## src/rtl/mod3_frame_tx_pkg.sv

```systemverilog
// Shared definitions for the mod-3 framed serial transmitter and receiver arithmetic.
package mod3_frame_tx_pkg;

    typedef enum logic [1:0] {
        IDLE = 2'b00,
        DATA = 2'b01,
        CHK1 = 2'b10,
        CHK0 = 2'b11
    } state_t;

    localparam logic [1:0] R0 = 2'b00;
    localparam logic [1:0] R1 = 2'b01;
    localparam logic [1:0] R2 = 2'b10;

endpackage

```

## src/rtl/mod3_frame_tx_step.sv

```systemverilog
// Serial mod-3 residue step: r_next = (2*r + b) mod 3, MSB-first bit stream.
module mod3_step
    import mod3_frame_tx_pkg::*;
(
    input  logic [1:0] r,
    input  logic       b,
    output logic [1:0] r_next
);

    always_comb begin
        r_next = R0;
        case ({r, b})
            3'b000:  r_next = R0;
            3'b001:  r_next = R1;
            3'b010:  r_next = R2;
            3'b011:  r_next = R0;
            3'b100:  r_next = R1;
            3'b101:  r_next = R2;
            default: r_next = R0;
        endcase
    end

endmodule

```

## src/rtl/mod3_frame_tx.sv

```systemverilog
// Serialises DATA_W-bit payloads MSB-first, appending two check bits that make
// each frame divisible by 3; valid/ready on both sides, back-to-back capable.
module mod3_frame_tx
    import mod3_frame_tx_pkg::*;
#(
    parameter int unsigned DATA_W = 8
) (
    input  logic              clock,
    input  logic              reset,
    input  logic              load_valid,
    input  logic [DATA_W-1:0] load_data,
    output logic              load_ready,
    input  logic              tx_ready,
    output logic              tx_valid,
    output logic              tx_bit,
    output logic              tx_last,
    output logic [1:0]        residue,
    output logic              busy
);

    localparam int unsigned CNT_W = $clog2(DATA_W);

    state_t            state_q, state_d;
    logic [DATA_W-1:0] payload_q, payload_d;
    logic [CNT_W-1:0]  cnt_q, cnt_d;
    logic [1:0]        residue_d;
    logic [1:0]        step_r;

    mod3_step u_step (
        .r      (residue),
        .b      (tx_bit),
        .r_next (step_r)
    );

    always_ff @(posedge clock or posedge reset) begin
        if (reset) begin
            state_q   <= IDLE;
            payload_q <= '0;
            cnt_q     <= '0;
            residue   <= R0;
        end else begin
            state_q   <= state_d;
            payload_q <= payload_d;
            cnt_q     <= cnt_d;
            residue   <= residue_d;
        end
    end

    // Output decode from state and registers only; both check bits equal
    // (residue == R1), which is the same as deriving C from the CHK1-entry residue.
    always_comb begin
        tx_valid = (state_q != IDLE);
        tx_bit   = 1'b0;
        tx_last  = 1'b0;
        case (state_q)
            DATA:    tx_bit = payload_q[cnt_q];
            CHK1:    tx_bit = (residue == R1);
            CHK0: begin
                tx_bit  = (residue == R1);
                tx_last = 1'b1;
            end
            default: tx_bit = 1'b0;
        endcase
    end

    assign busy = (state_q != IDLE);

    // Next-state, counter, payload capture and residue accumulation.
    always_comb begin
        state_d    = state_q;
        payload_d  = payload_q;
        cnt_d      = cnt_q;
        residue_d  = residue;
        load_ready = 1'b0;

        if (tx_valid && tx_ready) begin
            residue_d = step_r;
        end

        case (state_q)
            IDLE: load_ready = 1'b1;
            DATA: begin
                if (tx_ready) begin
                    if (cnt_q == '0) begin
                        state_d = CHK1;
                    end else begin
                        cnt_d = cnt_q - CNT_W'(1);
                    end
                end
            end
            CHK1: begin
                if (tx_ready) begin
                    state_d = CHK0;
                end
            end
            CHK0: begin
                if (tx_ready) begin
                    load_ready = 1'b1;
                    state_d    = IDLE;
                end
            end
            default: state_d = IDLE;
        endcase

        if (load_valid && load_ready) begin
            payload_d = load_data;
            residue_d = R0;
            cnt_d     = CNT_W'(DATA_W - 1);
            state_d   = DATA;
        end
    end

endmodule

```

## config.mk

```make
export PLATFORM = ihp-sg13g2
export DESIGN_NAME = mod3_frame_tx
export DESIGN_NICKNAME = d
export VERILOG_FILES = /design/src/rtl/mod3_frame_tx_pkg.sv /design/src/rtl/mod3_frame_tx_step.sv /design/src/rtl/mod3_frame_tx.sv
export SDC_FILE = /design/constraint.sdc
export NUM_CORES = 1
export LEC_CHECK = 0
export BUFFER_PORTS_ARGS = -buffer_cell sg13g2_buf_2
export CAP_MARGIN = 15
export CORE_AREA = 18 18 81 84
export DETAILED_ROUTE_END_ITERATION = 10
export DIE_AREA = 0 0 99 102
export MAX_ROUTING_LAYER = Metal4
export PLACE_DENSITY = 0.61
export SETUP_SLACK_MARGIN = 0.05
export SLEW_MARGIN = 20
export SYNTH_ARGS = -nofsm -noshare
export SYNTH_HDL_FRONTEND = slang
export SYNTH_HIERARCHICAL = 1
export SYNTH_SLANG_ARGS = --single-unit
export TNS_END_PERCENT = 30
```

## constraint.sdc

```tcl
create_clock -name clock -period 3.9 [get_ports clock]
set_input_delay 0.39 -clock clock [delete_from_list [all_inputs] [get_ports clock]]
set_output_delay 0.39 -clock clock [all_outputs]
set_load 0.1 [all_outputs]
```

==> flow_summary_export.csv, run 1 <==
group,metric,value,unit
final_layout,nNetsFinal,119,
die,taps,0,
power,p_leak,151.9,nW
cts,cts.path.max_buffers,2,
cts,cts_tree,"done",
sta,fin_setup_tns,0,ns
cts,cts_resized,0,
cts,clock_latency,0.19,ns
cts,cts_hold_buffers,0,
job,cap_violations,0,
sta,period_share,0.4287,
logic_synthesis,synth_cell_types,28,
sta,tightest_slew,0.2217,ns
placed_design,dp_slack,2.429,ns
logic_synthesis,synth-simple-area-share,0.1905,
setup_path,cp.arrival,1.28,ns
setup_path,rrSetupSlack,2.46,ns
sta,final_hold_viol_count,0,
drt,vias,629,
final_layout,syn_to_final_growth,9.822,%
logic_synthesis,synth_largest_area_cell,"dfrbpq_1",
drt,wl_per_cell,23.52,microns
drt,drc,0,
final_layout,final_cell_mix,"buf_2, dfrbpq_1, o21ai_1",
placed_design,place_inst,100,
drt,drtIter0Drc,76,
logic_synthesis,ys_seq_area_frac,0.4793,
grt,grt_max_degree,9,
placed_design,dp_hpwl,1931,microns
drt,wl,2493,microns
cts,ctsRootBufferMaster,"buf_2",
logic_synthesis,yosys.area.top_type_share,0.4793,
sta,setup_violations,0,
setup_path,cp-start-kind,"flop",
grt,grt-ovfl-total,0,
die,fp.dieH,102,microns
cts,cts_setup_buffers,0,
cts,cts_made_buffers,5,
sta,layout_min_cycle_time,1.672,ns
setup_path,cp-end-kind,"output pin",
hold_path,holdCritPathClass,"flop to flop",
die,initial_utilization,0.3824,
drt,ant_nets,0,
power,power_density,468.3,nW/um^2
final_layout,final_common_cell,"buf_2",
drt,wl_metal2,1399,microns
outcome,status,"completed",
grt,antenna_found_initial,0,
final_layout,drive_gt1_frac,0.2736,
setup_path,cp.required,3.51,ns
placed_design,place_congestion,0.5898,
logic_synthesis,synth_nets,93,
cts,path_clk_slew,0.06,ns
logic_synthesis,netlist_area,1533,sq um
drt,wl_metal3,1060,microns
setup_path,crit_fanout,7,
final_layout,antenna_cells,0,
die,num_io_pins,19,
sta,fmax,598.1,MHz
die,rows,17,
power,ir_worst_vdd,2.538,mV
drt,drtPass1Iterations,4,
final_layout,final_cells,106,
sta,rsz0062_at_grt,"false",
logic_synthesis,synth_compound_area_frac,0.09347,
drt,vias_per_cell,5.934,
cts,cts.sinks,15,
die,die_x,99,microns
sta,drv_fanout,0,
logic_synthesis,ys_seq_elements,15,
sta,slew_violations,0,
logic_synthesis,synth_comb_area_leader,"simple AND/OR/NAND/NOR gates",
setup_path,critPathKind,"flop to output pin",
grt,track_usage,0.05313,
logic_synthesis,muxShareOfSynthArea,0.1444,
die,die-area,10100,sq um
placed_design,portBuffers,18,
sta,finClkSkew,0.01251,ns
die,coreArea,4010,sq um
logic_synthesis,netlist_top_cells_area,"dfrbpq_1, mux2_1, o21ai_1",
logic_synthesis,synth_xor_area_frac,0.009468,
logic_synthesis,yosys_warnings,4,
logic_synthesis,syn_inst,81,
sta,layout_setup_ws,2.228,ns
grt,grt_first_pass_wirelength,4082,microns
logic_synthesis,syn_avg_cell_area,18.93,sq um
sta,relSlewSlack,0.9116,
grt,grt_pass1_vias,641,
drt,wl_metal4,33,microns
cts,h-tree-depth,2,
## kinds of logic after synthesis
kind of cell    after synthesis
xor+xnor                      1
buf+inv                       9
simple gates                 30
mux                          11
flops                        15
compound gates               15
## per-stage QoR
stage / power, mW / util / cell area (sq um) / hold slack, ns
final: 0.7885 / 0.4199 / 1684 / 0.3199
after global routing: 0.8363 / 0.4199 / 1684 / 0.3338
after CTS: 0.7962 / 0.4199 / 1684 / 0.3253
after detailed placement: 0.7338 / 0.4072 / 1633 / 0.3120
after global placement: 0.7284 / 0.4072 / 1633 / 0.3103
after floorplan: 0.6917 / - / 1533 / 0.2987
## power by group
| group | internal [mW] | switching, mW |
|---|---|---|
| registers | 0.311 | 0.0456 |
| logic | 0.139 | 0.231 |
| clock network | 0.0261 | 0.0355 |
## layout make-up
| cell class | count | area, sq um |
|---|---|---|
| Clock inverter | 1 | 5.443 |
| Clock buffer | 5 | 45.36 |
| Sequential cell | 15 | 734.8 |
| Inverter | 5 | 27.22 |
| Timing Repair Buffer | 23 | 199.6 |
| Fill cell | 262 | 2326 |
| Multi-Input combinational cell | 57 | 671.3 |
## Yosys cell counts, drive strengths merged
cell type	n
dfrbpq	15
mux2	10
o21ai	10
nand2b	7
nand2	6
inv	5
buf	4
a21oi	3
nand3	3
nor3	3
nand3b	2
nor2	2
or2	2
or4	2
a221oi	1
a22oi	1
and2	1
mux4	1
nor2b	1
nor4	1
xnor2	1
## flip-flops by register name, indices dropped and copies added, names as in the netlist
register,flops
cnt_q,3
state_q,2
payload_q,8
residue,2
## worst max-delay path: stages (launching register included)
cell and delay, ns:
dfrbpq_1 0.25, mux4_1 0.23, nor2b_1 0.03, or4_1 0.20, o21ai_1 0.10, buf_2 0.28
## layer usage
layer,up-vias,track usage,part of all wire
Metal1,346,-,-
Metal2,272,0.09967,0.56
Metal3,11,0.05834,0.43
Metal4,0,0,0.013
Metal5,-,-,0
## worst paths after layout
| check | start | cells after the start | to |
|---|---|---|---|
| max in group asynchronous | reset | 3 | payload_q[0] |
| min | payload_q[0] | 1 | payload_q[0] |
| min in group asynchronous | reset | 2 | payload_q[7] |
| max | cnt_q[1] | 5 | tx_bit |
| min reg2reg | payload_q[0] | 1 | payload_q[0] |
| max reg2reg | cnt_q[1] | 9 | residue[1] |
Power figures use the tool's default switching activity.
==> run 2, diff against run 1 <==
==> constraint.sdc (replaced) <==
create_clock -name clock -period 1.6 [get_ports clock]
set_input_delay 0.16 -clock clock [delete_from_list [all_inputs] [get_ports clock]]
set_output_delay 0.16 -clock clock [all_outputs]
set_load 0.1 [all_outputs]
==> flow_summary_export.csv, run 2 (same netlist as run 1, synthesis figures left out) <==
group,metric,value,unit
die,die_x,99,microns
sta,fin_setup_tns,0,ns
final_layout,largest_register_ff_count,8,
die,num_io_pins,19,
final_layout,antenna_cells,0,
job,cap_violations,0,
sta,finClkSkew,0.005260,ns
final_layout,drive_gt1_frac,0.3091,
grt,grt_pass1_vias,668,
power,p_total,1.985,mW
power,power_density,1152,nW/um^2
drt,drtIter0Drc,44,
setup_path,rrSetupSlack,0.21,ns
hold_path,hp-start,"load_data[0]",
final_layout,final_cells,110,
final_layout,final_common_cell,"buf_2",
cts,cts_hold_buffers,0,
power,ir_worst_vdd,8.242,mV
sta,setup_violations,0,
drt,wl,2694,microns
cts,path_clk_slew,0.05,ns
drt,wl_per_cell,24.49,microns
cts,clock_latency,0.19,ns
setup_path,critPathKind,"flop to output pin",
die,die-area,10100,sq um
die,fp.dieH,102,microns
cts,cts_tree,"done",
outcome,status,"completed",
setup_path,cp.required,1.44,ns
sta,final_hold_viol_count,0,
placed_design,dp_hpwl,1968,microns
final_layout,top_regs,"payload_q: 8 flops, cnt_q: 3 flops",
die,initial_utilization,0.3824,
final_layout,syn_to_final_growth,12.43,%
power,p_leak,151.4,nW
setup_path,cp-start-kind,"flop",
sta,period_share,0.8921,
grt,grt_max_degree,9,
setup_path,cp-end-kind,"output pin",
setup_path,ff2ff_path_depth,9,
die,rows,17,
drt,wl_metal2,1491,microns
sta,layout_min_cycle_time,1.427,ns
hold_path,holdCritPathClass,"input port to flop",
die,taps,0,
drt,drc,0,
setup_path,cp.arrival,1.27,ns
sta,slew_violations,0,
setup_path,regToRegEndpoint,"residue[1]",
grt,track_usage,0.05472,
cts,cts.path.max_buffers,2,
drt,drtPass1Iterations,4,
setup_path,endpoint,"tx_bit",
drt,wl_metal3,1149,microns
drt,vias,641,
setup_path,rr_startpoint,"cnt_q[1]",
final_layout,finish.utilization,0.4299,
grt,grt_first_pass_wirelength,4363,microns
sta,layout_setup_ws,0.1726,ns
final_layout,nNetsFinal,121,
sta,rsz0062_at_grt,"false",
drt,vias_per_cell,5.827,
grt,grt-ovfl-total,0,
placed_design,place_inst,99,
cts,cts_made_buffers,5,
hold_path,min_delay_path_depth,2,
final_layout,regMostFlops,"payload_q",
drt,ant_nets,0,
grt,antenna_found_initial,0,
final_layout,final_cell_mix,"buf_2, dfrbpq_1, o21ai_1",
setup_path,crit_fanout,4,
cts,cts.sinks,15,
sta,drv_fanout,0,
sta,tightest_slew,0.2229,ns
die,coreArea,4010,sq um
sta,fmax,700.6,MHz
cts,h-tree-depth,2,
cts,ctsRootBufferMaster,"buf_2",
placed_design,dp_slack,0.1696,ns
placed_design,place_congestion,0.5863,
placed_design,portBuffers,18,
final_layout,fillers,245,
setup_path,crit_start,"cnt_q[1]",
drt,wl_metal4,52,microns
sta,relSlewSlack,0.9111,
-- run 2: worst max-delay path, cell delays in order (launching register included) --
cell and delay [ns]:
dfrbpq_2 0.21, mux4_1 0.21, nor2b_1 0.04, or4_1 0.20, o21ai_1 0.10, buf_1 0.12, buf_2 0.21
-- run 2: worst min-delay path by stage --
stage / end
2_1_floorplan: residue[1]
6_report: payload_q[0]
3_3_place_gp: payload_q[0]
5_1_grt: payload_q[3]
4_1_cts: payload_q[0]
3_5_place_dp: payload_q[1]
-- run 2: stage by stage --
step / hold WS, ns / instance area, sq um
6_report: 0.1625 / 1724
3_3_place_gp: 0.3100 / 1633
4_1_cts: 0.1590 / 1698
3_5_place_dp: 0.3131 / 1633
2_1_floorplan: 0.2414 / 1540
5_1_grt: 0.1460 / 1724
-- run 2: cell type report --
class	count	area (sq um)	area share
Sequential cell	15	742.1	0.4305
Multi-Input combinational cell	57	675.0	0.3916
Timing Repair Buffer	25	214.1	0.1242
Clock buffer	7	59.88	0.03474
Inverter	5	27.22	0.01579
Clock inverter	1	5.443	0.003158
-- run 2: power by group --
part,internal [mW],switching (mW)
Sequential,0.768,0.119
Combinational,0.354,0.577
Clock,0.0776,0.0887
Total,1.20,0.785
-- run 2: routing by layer --
metal,track usage,part of all wire,vias up
Metal5,-,0,-
Metal4,0,0.019,0
Metal3,0.06057,0.43,10
Metal2,0.1020,0.55,278
Metal1,-,-,353
-- run 2: what timing repair did --
item / in CTS / in global routing
gates resized for setup: 0 / 2
setup buffers: 0 / 3
setup endpoints to repair: 0 / 1
